$ cat src/rtl/vending_pkg.sv
// Shared types and constants for the two-product vending controller.
//
// Contents:
//   state_t            controller state: IDLE (no credit), COLLECT (credit held),
//                      VEND (one-cycle dispense)
//   NICKEL_V/DIME_V/QUARTER_V  coin values in 5c units
//   PRICE_NICKELS_DEF  default product price in 5c units (35c)
//   CREDIT_W_DEF       default credit register width in 5c units
package vending_pkg;

   typedef enum logic [1:0] {
      IDLE    = 2'd0,
      COLLECT = 2'd1,
      VEND    = 2'd2
   } state_t;

   localparam logic [3:0] NICKEL_V  = 4'd1;
   localparam logic [3:0] DIME_V    = 4'd2;
   localparam logic [3:0] QUARTER_V = 4'd5;

   localparam int PRICE_NICKELS_DEF = 7;
   localparam int CREDIT_W_DEF      = 5;

endpackage

$ cat src/rtl/vend_coin_adder.sv
// Combinational coin accumulator for the vending controller.
//
// Sums the one-cycle coin pulses into a nickel count (0..8) and adds it to a
// base credit value, clamping at the all-ones credit value. Coin value lost to
// clamping is intentionally discarded.
//
// Ports:
//   nickel, dime, quarter  in   coin pulses, any combination may be high
//   base                   in   credit before coins (CREDIT_W bits, nickels)
//   sum                    out  saturated base + coins (CREDIT_W bits, nickels)
module vend_coin_adder
   import vending_pkg::*;
#(
   parameter int CREDIT_W = CREDIT_W_DEF
) (
   input  logic                nickel,
   input  logic                dime,
   input  logic                quarter,
   input  logic [CREDIT_W-1:0] base,
   output logic [CREDIT_W-1:0] sum
);

   logic [3:0]        coins;
   logic [CREDIT_W:0] ext;

   assign coins = (nickel  ? NICKEL_V  : 4'd0)
                + (dime    ? DIME_V    : 4'd0)
                + (quarter ? QUARTER_V : 4'd0);

   // One extra bit is enough: base <= 2^W-1 and coins <= 8, so the carry
   // bit alone flags overflow.
   assign ext = {1'b0, base} + (CREDIT_W+1)'(coins);
   assign sum = ext[CREDIT_W] ? {CREDIT_W{1'b1}} : ext[CREDIT_W-1:0];

endmodule

$ cat src/rtl/vending_machine.sv
// Two-product (regular/diet soda) vending controller.
//
// Accumulates coin credit in 5c units and issues a registered one-cycle
// dispense pulse the cycle after a paid-for selection is decided. Coins that
// arrive in the decision cycle are added after the price is deducted.
// The VEND state lasts one cycle; selections are ignored there, so a held
// selection re-vends at most every other cycle.
//
// Optional feature macro: VEND_CHANGE_EN
//   defined   - adds change_out; on a vend the remaining credit is returned on
//               change_out during the VEND cycle and credit is cleared.
//   undefined - residual credit carries over to the next purchase.
//
// Ports:
//   clk         in   system clock, rising edge
//   reset       in   synchronous active-low reset
//   quarter     in   25c coin pulse
//   nickel      in   5c coin pulse
//   dime        in   10c coin pulse
//   soda        in   regular soda select pulse
//   diet        in   diet soda select pulse
//   sodaO       out  regular soda dispense pulse (registered)
//   dietO       out  diet soda dispense pulse (registered)
//   change_out  out  returned change in nickels (VEND_CHANGE_EN only)
module vending_machine
   import vending_pkg::*;
#(
   parameter int PRICE_NICKELS = PRICE_NICKELS_DEF,
   parameter int CREDIT_W      = CREDIT_W_DEF
) (
   input  logic                clk,
   input  logic                reset,
   input  logic                quarter,
   input  logic                nickel,
   input  logic                dime,
   input  logic                soda,
   input  logic                diet,
   output logic                sodaO,
   output logic                dietO
`ifdef VEND_CHANGE_EN
   ,
   output logic [CREDIT_W-1:0] change_out
`endif
);

   localparam logic [CREDIT_W-1:0] PRICE = CREDIT_W'(PRICE_NICKELS);

   state_t              state;
   state_t              state_next;
   logic [CREDIT_W-1:0] credit;
   logic [CREDIT_W-1:0] credit_next;
   logic [CREDIT_W-1:0] base;
   logic [CREDIT_W-1:0] added;
   logic                vend;
`ifdef VEND_CHANGE_EN
   logic [CREDIT_W-1:0] change_next;
`endif

   // Decision uses credit before this cycle's coins; both buttons at once
   // is treated as no selection.
   assign vend = (soda ^ diet) && (credit >= PRICE) && (state != VEND);
   assign base = vend ? (credit - PRICE) : credit;

   vend_coin_adder #(
      .CREDIT_W(CREDIT_W)
   ) u_coin_adder (
      .nickel (nickel),
      .dime   (dime),
      .quarter(quarter),
      .base   (base),
      .sum    (added)
   );

   always_comb begin
      state_next  = state;
      credit_next = added;
`ifdef VEND_CHANGE_EN
      change_next = '0;
      if (vend) begin
         change_next = added;
         credit_next = '0;
      end
`endif
      // IDLE always means zero credit, so the next state follows from the
      // vend decision and the credit that will be held next cycle.
      if (vend) begin
         state_next = VEND;
      end else if (credit_next == '0) begin
         state_next = IDLE;
      end else begin
         state_next = COLLECT;
      end
   end

   always_ff @(posedge clk) begin
      if (!reset) begin
         state  <= IDLE;
         credit <= '0;
         sodaO  <= 1'b0;
         dietO  <= 1'b0;
`ifdef VEND_CHANGE_EN
         change_out <= '0;
`endif
      end else begin
         state  <= state_next;
         credit <= credit_next;
         sodaO  <= vend & soda;
         dietO  <= vend & diet;
`ifdef VEND_CHANGE_EN
         change_out <= change_next;
`endif
      end
   end

endmodule

$ cat config.mk
export PLATFORM = ihp-sg13g2
export DESIGN_NAME = vending_machine
export DESIGN_NICKNAME = d
export VERILOG_FILES = /design/src/rtl/vending_pkg.sv /design/src/rtl/vend_coin_adder.sv /design/src/rtl/vending_machine.sv
export SDC_FILE = /design/constraint.sdc
export NUM_CORES = 1
export LEC_CHECK = 0
export ABC_AREA = 1
export BUFFER_PORTS_ARGS = -buffer_cell sg13g2_buf_2
export CAP_MARGIN = 30
export CORE_AREA = 20 20 83 86
export CTS_CLUSTER_DIAMETER = 30
export DETAILED_ROUTE_END_ITERATION = 6
export DIE_AREA = 0 0 103 106
export PLACE_DENSITY_LB_ADDON = 0.12
export SLEW_MARGIN = 10
export SYNTH_ARGS = -nofsm -noshare
export SYNTH_HDL_FRONTEND = slang
export SYNTH_HIERARCHICAL = 1
export SYNTH_SLANG_ARGS = --single-unit
$ cat constraint.sdc
create_clock -name clk -period 1.7 [get_ports clk]
set_input_delay 0.34 -clock clk [delete_from_list [all_inputs] [get_ports clk]]
set_output_delay 0.34 -clock clk [all_outputs]
set_load 0.005 [all_outputs]
**After elaboration in Yosys (flattened, before gate mapping)**

Index checks and enable logic that the tools add are counted.

- Word-level logic and storage cells: 26
- Output and inout port bits: 2
- Register bits: 9
- Input bits: 7

- $add $sub $neg: 4
- Magnitude comparators: 1
- Bitwise gates (word level): 4
- Reductions and logical operators: 4
- Multiplexer cells: 7
- Eq/ne operators: 1

Operators with widths:

| operator | number |
|---|---|
| 5-bit 2-to-1 mux | 2 |
| 4-bit adder | 2 |
| 5-bit by 4-bit adder with 6-bit output | 1 |
| 5-bit by 3-bit >= comparator with 1-bit output, second input constant | 1 |
| 5-bit logical NOT | 1 |
| 5-bit by 3-bit subtractor with 5-bit output, second input constant | 1 |
| 2-bit 2-to-1 mux | 2 |
| 3-bit 2-to-1 mux | 1 |
| 1-bit bitwise AND | 2 |
| 1-bit logical AND | 2 |
| 1-bit 2-to-1 mux | 2 |
| 2-bit inequality test, second input constant | 1 |
| 2-bit OR reduction | 1 |
| 1-bit NOT | 1 |
| 1-bit XOR | 1 |

**Depth between registers and ports, before layout**

Gate-level depths: netlist (run 1).

- Depth in word-level cells: 9
- Depth in mapped cells: 15
- Mapped depth without buffers: 15

**By module**

Netlist (run 1), hierarchy kept.

By module, submodules not included:

| module | area each (µm²) | seq. area each (µm²) | times used | cells each |
|---|---|---|---|---|
| vending_machine | 841.9 | 440.9 | 1 | 57 |
| vend_coin_adder | 248.6 | 0.0 | 1 | 27 |

**Worst setup path before layout (run 1)**

Ideal clock, no wire load.

- Path kind: input -> register
- Start: input soda
- End: register state[0]
- Data required time: 1.575 ns
- Setup time: 0.125 ns
- Stages: 15
- Data arrival time: 1.523 ns
- Path slack: 0.053 ns
- Buffers on the path: 0
- Path through: inv_2 > nand2_2 > nand3_1 > nor2_2 > xor2_1 > inv_1 > o21ai_1 > nand2_2 > nand3_1 > nand3_1 > nor2b_1 > nor2b_1 > nor4_1 > nand2b_1 > a21oi_1

- Cells in the longest elaborated chain, start to end: 8
- Elaborated cells between the ends (all ways): 9
- Classes of those cells: 1 x add/sub; 3 x mux; 1 x bitwise; 4 x reduce/logical

Ends and longest elaborated chain:

| item | line | source |
|---|---|---|
| start: declaration | vending_machine.sv:36 | `input logic soda,` |
| 1-bit XOR | vending_machine.sv:61 | `assign vend = (soda ^ diet) && (credit >= PRICE) && (state != VEND);` |
| 1-bit logical AND (2 in series) | vending_machine.sv:61 |  |
| 5-bit 2-to-1 mux | vending_machine.sv:62 | `assign base = vend ? (credit - PRICE) : credit;` |
| via base[0] | vending_machine.sv:52 | `logic [CREDIT_W-1:0] base;` |
| 5-bit by 4-bit adder with 6-bit output | vend_coin_adder.sv:32 | `assign ext = {1'b0, base} + (CREDIT_W+1)'(coins);` |
| 5-bit 2-to-1 mux | vend_coin_adder.sv:33 | `assign sum = ext[CREDIT_W] ? {CREDIT_W{1'b1}} : ext[CREDIT_W-1:0];` |
| via added[3] | vending_machine.sv:53 | `logic [CREDIT_W-1:0] added;` |
| 5-bit logical NOT | vending_machine.sv:88 | `end else if (credit_next == '0) begin` |
| 1-bit 2-to-1 mux | vending_machine.sv:88 |  |
| end signal: assignment | vending_machine.sv:105 | `state <= state_next;` |
| end: declaration | vending_machine.sv:48 | `state_t state;` |

The timed path passes the listed nets, and every way through them passes these cells.
A chain may end at the register's enable or synchronous reset.

**Worst setup path after layout (run 1)**

Ends and elaborated chain as after synthesis.

==> results.toml, run 1 <==
[sta]
rsz0062_at_grt = "true"
tightest_slew_ns = 0.132
drv_fanout = 0
period_minus_slack_ns = 1.61
slew_headroom_pct = 94.8
skew_ns = 0.00582
max_freq_mhz = 622
period_share_pct = 94.5
finalHoldViolCount = 0
final_max_slew_viol_count = 0
setup_violations = 0

[floorplanning]
rows = 16
taps = 0
core-area_um2 = 3770
start_util_pct = 28.9
die_w_um = 103
ioPinCount = 9
dieArea_um2 = 10900
die_h_um = 106

[logic_synthesis]
synth_cells = 84
ys.warnings.count = 4
syn_area_per_cell_um2 = 13.0
synth_top_area_share_pct = 40.4
synth_area_um2 = 1090
synth.distinct_cells = 21
synth_top_area_cell = "dfrbpq_1"
synth_area_leaders = "dfrbpq_1 40%, nand2_1 15%, nor2b_1 5.8%"
ys_ff_latch = 9
yosysSeqAreaShare_pct = 40.4

[setup_path]
start_kind = "primary input"
crit_family = "simple AND/OR/NAND/NOR gates"
cp-end-kind = "register"
cp_slowest_cell = "nor4_1"
path_buf_inv = 4
timing.critical_path.slowest_cell_delay_ns = 0.15
cp.required_ns = 1.75
path_max_fanout = 3
critPathKind = "in -> reg"
critPathArrivalTime_ns = 1.66
path_cells = "buf_16 -> inv_8 -> nand2_2 -> buf_1 -> nor2b_1 -> nand4_1 -> nor2b_1 -> xor2_1 -> nand2_2 -> nand3_1 -> nand3_1 -> buf_1 -> nand2_1 -> nor4_1 -> nand2b_1 -> a21oi_2"

[place]
gp_congestion = 0.474
dpl.hpwl_mm = 1.52
io_buffers = 8
dpl.cell_count = 113

[layout]
layout-drive-gt1-share_pct = 22.4
area_growth_syn_to_layout_pct = 37.8
utilization_pct = 39.8
antenna_cells = 0
final_nets = 133
final_common_cell = "nand2_1"
final_cells = 125
final_cell_mix = "22 x nand2_1, 19 x buf_1, 11 x buf_2, 10 x inv_1, 9 x tiehi"

[route]
vias = 580
viasPerCell = 4.64
dr.pass1.iters = 4
wl_metal3_um = 819
metal2_length_mm = 1.07
wl_metal4_um = 4
drtIter0Drc = 35
routed_wl_mm = 1.89
ant_nets = 0
drc_errors = 0
post_drt_wl_per_cell_um = 15.2

[global_routing]
grt_max_degree = 8
metal4_usage_pct = 0
grtUsagemetal3_pct = 3.92
overflow = 0
metal2_usage_pct = 6.85
grt_pass1_vias = 568
track_usage_pct = 2.58
busiest_layer = "Metal2"
grt_pass1_wl_mm = 3.02
antenna_found_initial = 0

[clock_tree]
cts_tree = "done"
htree_levels = 1
cts_buffers = 3
root_buffer = "buf_2"
cts_buffer_depth = 2
clock_sinks = 9
clk_latency_ns = 0.16
ctsHoldBuffers = 0
clk_pin_slew_ns = 0.06

[worst_hold_path]
hp-class = "in -> reg"

[status]
status = "finished, final reports clean"

[power_and_ir_drop]
vdd_drop_max_mv = 2.96
power.leakage_uw = 0.148
p_per_area_nw_per_um2 = 562
power.total_uw = 845

[flow_run]
cap_violations = 0
power breakdown:
group / switching [µW] / total [µW] / internal, µW
Combinational: 183 / 370 / 187
Clock: 45.3 / 82.2 / 36.8
Sequential: 20.9 / 393 / 372
Total: 249 / 845 / 595
cells in the mapped netlist:
cell type  number
nand2_2         4
nand3_1         4
xnor2_1         2
inv_4           1
nor2_1          2
nor2b_1         7
nand2b_1        2
o21ai_1         2
inv_1           9
nand2_1        22
a21oi_1         2
nor3_1          3
nor4_1          1
or2_2           1
xor2_1          3
tiehi           1
inv_2           3
dfrbpq_1        9
nor2b_2         1
nor2_2          2
nand4_1         3
state kept, by name (all words and copies together) (netlist names):
signal and count:
credit 5, state 2, dietO 1, sodaO 1
path summary, 6_finish.rpt:
path	startpoint	end	slack, ns	cells past startpoint
worst min-delay path	reset	credit[1]	0.37	3
worst min register to register	credit[4]	credit[4]	0.55	6
worst max register to register	credit[1]	state[0]	0.11	14
worst max-delay path	soda	state[0]	0.09	16
logic make-up (layout without fill, tap and decap cells):
family          after synthesis  after routing  synth area share, %
compound gates                4              4                 3.33
buf+inv                      13             46                 7.49
flops                         9              9                 40.4
xor+xnor                      5              5                 6.66
other cells                   1              9                0.666
simple gates                 52             52                 41.4
final cells by class:
class	count	area, µm²
timing repair buffer	29	301
tie	9	65.3
multi-input combinational	61	566
fill	251	2270
clock inverter	1	5.44
inverter	13	92.5
sequential	9	445
clock buffer	3	27.2
worst min-delay path: stages:
cell and delay (ns):
buf_2 0.09, nand2_1 0.05, inv_1 0.02
what timing repair did:
action	CTS	global route
resized for setup	0	10
setup buffers	0	8
setup endpoints to repair	0	5
per-layer routing:
layer,vias up,part of all wire (%)
Metal5,-,0
Metal4,0,0.21
Metal3,3,43
Metal2,237,56
Metal1,340,-
through the flow:
stage | setup WS, ns | hold WS (ns) | TNS [ns] | area [µm²]
5_1_grt | -0.0643 | 0.380 | -0.0643 | 1500
2_1_floorplan | 0.0527 | 0.419 | 0 | 1150
4_1_cts | 0.0483 | 0.374 | 0 | 1350
3_5_place_dp | -0.0865 | 0.538 | -0.119 | 1320
3_3_place_gp | -0.0634 | 0.534 | -0.0634 | 1320
6_report | 0.0933 | 0.371 | 0 | 1500
Power figures use the tool's default switching activity.
==> run 2: changes to the inputs <==
- GPL_TIMING_DRIVEN: not set -> 0
==> run 2 against run 1 <==
Compared with the run above: register-to-register slack got worse by 0.10 ns; clock-buffer cell count did not move; final area fell by 7.1%; hold slack got worse by 0.038 ns; utilization fell by 2.8 points; largest power group unchanged; routed wire length fell by 4.5%.
==> results.toml, run 2 (synthesis results as in run 1) <==
[setup_path]
path_buf_inv = 2
reg2reg_from = "credit[1]"
r2r_setup_slack_ns = 0.006
cp-end-kind = "register"
path_cells = "buf_1 -> nand3_1 -> nand2_1 -> nand4_1 -> nor2b_2 -> xor2_1 -> nand2_2 -> nand3_1 -> nand3_1 -> buf_1 -> nand2_1 -> nor4_2 -> nand2b_1 -> a21oi_2"
cp.required_ns = 1.74
critPathArrivalTime_ns = 1.74
path_max_fanout = 4
start_kind = "register"
rr_worst_depth = 14
timing.critical_path.slowest_cell_delay_ns = 0.21
worst_path_most_repeated_cell = "nand3_1"
critPathKind = "reg -> reg"
cp_slowest_cell = "dfrbpq_2"
r2r-end = "state[0]"
crit_family = "simple AND/OR/NAND/NOR gates"

[sta]
tightest_slew_ns = 0.158
period_share_pct = 99.6
skew_ns = 0.00248
final_max_slew_viol_count = 0
drv_fanout = 0
finalHoldViolCount = 0
max_freq_mhz = 590
setup_violations = 0
rsz0062_at_grt = "true"
period_minus_slack_ns = 1.69
whs_ns = 0.333
slew_headroom_pct = 93.7

[layout]
largest_register = "credit"
top_regs = "credit (5), state (2)"
finalInstanceArea_um2 = 1400
final_nets = 122
final_cell_mix = "21 x nand2_1, 10 x inv_1, 10 x buf_1, 9 x buf_2, 9 x tiehi"
largest_register_ffs = 5
antenna_cells = 0
area_growth_syn_to_layout_pct = 28.0
layout-drive-gt1-share_pct = 28.1
fill_cells = 265
final_common_cell = "nand2_1"

[global_routing]
overflow = 0
grt_max_degree = 8
grt_pass1_vias = 524
track_usage_pct = 2.42
grt_pass1_wl_mm = 2.78
antenna_found_initial = 0

[floorplanning]
rows = 16
dieArea_um2 = 10900
core-area_um2 = 3770
start_util_pct = 28.9
die_w_um = 103
die_h_um = 106
taps = 0
ioPinCount = 9

[clock_tree]
cts_tree = "done"
ctsHoldBuffers = 0
cts_buffer_depth = 2
root_buffer = "buf_2"
clk_latency_ns = 0.15
clk_pin_slew_ns = 0.05
htree_levels = 1
cts_buffers = 3
clock_sinks = 9

[worst_hold_path]
hp-class = "in -> reg"
hold-path-endpoint = "dietO"
holdPathStages = 3
hp-start = "diet"

[place]
place_area_um2 = 1220
gp_congestion = 0.473
io_buffers = 8
dpl.hpwl_mm = 1.37

[route]
drtIter0Drc = 28
metal2_length_mm = 1.01
post_drt_wl_per_cell_um = 15.9
wl_metal4_um = 34
routed_wl_mm = 1.81
vias = 525
wl_metal3_um = 762
dr.pass1.iters = 4
ant_nets = 0
drc_errors = 0
viasPerCell = 4.61

[power_and_ir_drop]
vdd_drop_max_mv = 2.68
seq_power_share_pct = 48.8
power.leakage_uw = 0.151
power.switching_uw = 253
power.share.clock_pct = 9.6
p_per_area_nw_per_um2 = 598
p_int_uw = 580
power_switching_share_pct = 30.4
pwr-share-comb_pct = 41.7

[status]
status = "finished, final reports clean"

[flow_run]
cap_violations = 0
## run 2: power by group through the flow
stage,clock network [µW],registers [µW],logic [µW]
after CTS,84.7,400,295
after global routing,94.3,411,389
after detailed placement,0,405,281
after floorplan,0,397,232
final,79.7,407,347
after global placement,0,404,279
## run 2: worst register-to-register path, stage delays in order (launching register included)
cell and delay (ns):
dfrbpq_2 0.21, buf_1 0.08, nand3_1 0.10, nand2_1 0.06
nand4_1 0.16, nor2b_2 0.15, xor2_1 0.11, nand2_2 0.06
nand3_1 0.11, nand3_1 0.08, buf_1 0.07, nand2_1 0.08
nor4_2 0.15, nand2b_1 0.11, a21oi_2 0.05
## run 2: per-stage QoR
stage          util (%)  power, µW  instances  setup TNS, ns  setup slack, ns
6_report           37.0        834        114              0          0.00631
5_1_grt            37.0        894        114         -0.147           -0.147
4_1_cts            34.1        780        108              0          0.00287
3_5_place_dp       32.4        685        100         -0.668           -0.259
3_3_place_gp       32.4        683        100         -0.565           -0.243
2_1_floorplan         -        629         92              0           0.0527
## run 2: routing by layer
metal / share of wire [%] / vias to the layer above / GRT usage (%)
Metal1: - / 316 / -
Metal4: 1.9 / 0 / 0
Metal5: 0 / - / 0
Metal2: 56 / 203 / 6.30
Metal3: 42 / 6 / 3.75
## run 2: repair_timing
item,4_1_cts,5_1_grt
gates resized for setup,1,11
pin swaps,3,4
setup endpoints to repair,1,2
setup buffers,4,6
## run 2: worst max path at each step
stage | from | endpoint | slack, ns | depth (start not counted)
2_1_floorplan | soda | state[0] | 0.05 | 15
4_1_cts | diet | state[0] | 0.003 | 16
6_report | credit[1] | state[0] | 0.006 | 14
3_5_place_dp | diet | state[0] | -0.26 | 16
5_1_grt | credit[1] | state[0] | -0.15 | 14
3_3_place_gp | diet | state[0] | -0.24 | 16
## run 2: cell type report
cell class | count | area, µm² | share of cell area, %
clock buffer | 3 | 27.2 | 1.95
timing repair buffer | 18 | 174 | 12.5
sequential | 9 | 446 | 32.0
multi-input combinational | 61 | 591 | 42.4
tie | 9 | 65.3 | 4.68
inverter | 13 | 85.3 | 6.11
clock inverter | 1 | 5.44 | 0.390
==> run 3: changes to the inputs <==
- MAX_ROUTING_LAYER: not set -> Metal4
==> run 3 against run 2 <==
Compared with the run above: non-clock buffer count unchanged; die area unchanged; first-iteration DRC count increased by 14%; clock skew about the same; combinational power about the same; routed wire length decreased by 0.28%; critical endpoint unchanged; via count decreased by 1.5%; sequential share of layout area unchanged; maximum frequency about the same.
==> results.toml, run 3 (synthesis results as in run 1) <==
[sta]
period_minus_slack_ns = 1.70
rsz0062_at_grt = "true"
max_freq_mhz = 590
period_share_pct = 99.7
final.setup.tns_ns = 0
finalWorstSetupSlack_ns = 0.00467
finalHoldViolCount = 0
setup_violations = 0
tightest_slew_ns = 0.156
slew_headroom_pct = 93.8
drv_fanout = 0
skew_ns = 0.00227
final_max_slew_viol_count = 0

[status]
status = "finished, final reports clean"

[clock_tree]
clk_latency_ns = 0.15
root_buffer = "buf_2"
ctsHoldBuffers = 0
cts_tree = "done"
htree_levels = 1
cts_buffer_depth = 2
clock_sinks = 9
clk_pin_slew_ns = 0.05
cts_buffers = 3

[flow_run]
cap_violations = 0

[global_routing]
grt_max_degree = 8
overflow = 0
grt_pass1_vias = 528
grt_pass1_wl_mm = 2.76
antenna_found_initial = 0
track_usage_pct = 3.38

[route]
viasPerCell = 4.54
post_drt_wl_per_cell_um = 15.8
ant_nets = 0
vias = 517
dr.pass1.iters = 4
drtIter0Drc = 32
routed_wl_mm = 1.80
drc_errors = 0

[setup_path]
start_kind = "register"
critPathArrivalTime_ns = 1.74
cp-end-kind = "register"
r2r-end = "state[0]"
r2r_setup_slack_ns = 0.005
path_max_fanout = 4
rr_worst_depth = 14
reg2reg_from = "credit[1]"
critPathKind = "reg -> reg"
cp.required_ns = 1.74

[worst_hold_path]
hold-path-endpoint = "dietO"
holdPathStages = 3
hp-class = "in -> reg"
hp-start = "diet"

[floorplanning]
die_h_um = 106
core-area_um2 = 3770
ioPinCount = 9
taps = 0
rows = 16
start_util_pct = 28.9
dieArea_um2 = 10900
die_w_um = 103

[power_and_ir_drop]
p_per_area_nw_per_um2 = 598
vdd_drop_max_mv = 2.69
power.leakage_uw = 0.151

[layout]
antenna_cells = 0
final_cell_mix = "21 x nand2_1, 10 x inv_1, 10 x buf_1, 9 x buf_2, 9 x tiehi"
largest_register = "credit"
fill_cells = 265
area_growth_syn_to_layout_pct = 28.0
final_cells = 114
largest_register_ffs = 5
final_nets = 122
final_common_cell = "nand2_1"
top_regs = "credit (5), state (2)"
layout-drive-gt1-share_pct = 28.1

[place]
dpl.hpwl_mm = 1.37
dpl.cell_count = 100
dp_slack_ns = -0.259
gp_congestion = 0.580
io_buffers = 8
[run 3: final cells by class]
cell class / count / area (µm²) / area share, %
Timing Repair Buffer: 18 / 174 / 12.5
Clock inverter: 1 / 5.44 / 0.390
Multi-Input combinational cell: 61 / 591 / 42.4
Clock buffer: 3 / 27.2 / 1.95
Inverter: 13 / 85.3 / 6.11
Sequential cell: 9 / 446 / 32.0
Tie cell: 9 / 65.3 / 4.68
[run 3: per-layer routing]
metal | global-route usage (%) | wire length, µm | vias to the layer above
Metal1 | - | - | 316
Metal2 | 6.25 | 1030 | 197
Metal3 | 3.75 | 758 | 4
Metal4 | 0 | 18 | 0
Metal5 | - | 0 | -
[run 3: what timing repair did]
item,4_1_cts,5_1_grt
endpoints found under the setup margin,1,2
setup buffers,4,6
resized for setup,1,11
pin swaps,3,4
gates cloned,0,0
[run 3: worst max-delay path, cell delays in order, from the launching register on]
cell and delay [ns]:
dfrbpq_2 0.21, buf_1 0.08, nand3_1 0.10, nand2_1 0.06, nand4_1 0.16, nor2b_2 0.15
xor2_1 0.11, nand2_2 0.06, nand3_1 0.11, nand3_1 0.08, buf_1 0.07, nand2_1 0.08
nor4_2 0.15, nand2b_1 0.11, a21oi_2 0.05
[run 3: worst max-delay path by stage]
stage,from,endpoint
2_1_floorplan,soda,state[0]
3_3_place_gp,diet,state[0]
3_5_place_dp,diet,state[0]
4_1_cts,diet,state[0]
5_1_grt,credit[1],state[0]
6_report,credit[1],state[0]
[run 3: power by group]
group / switching [µW] / total, µW / internal [µW]
combinational: 179 / 348 / 169
sequential: 32.4 / 407 / 374
clock: 42.7 / 79.6 / 36.7
total: 254 / 835 / 580
[run 3: through the flow]
step | hold WS [ns] | total power [µW] | utilization (%) | cell area (µm²)
detailed placement | 0.493 | 685 | 32.4 | 1220
CTS | 0.343 | 780 | 34.1 | 1290
floorplan | 0.419 | 629 | - | 1150
global route | 0.320 | 893 | 37.0 | 1400
global placement | 0.486 | 683 | 32.4 | 1220
finish | 0.333 | 835 | 37.0 | 1400
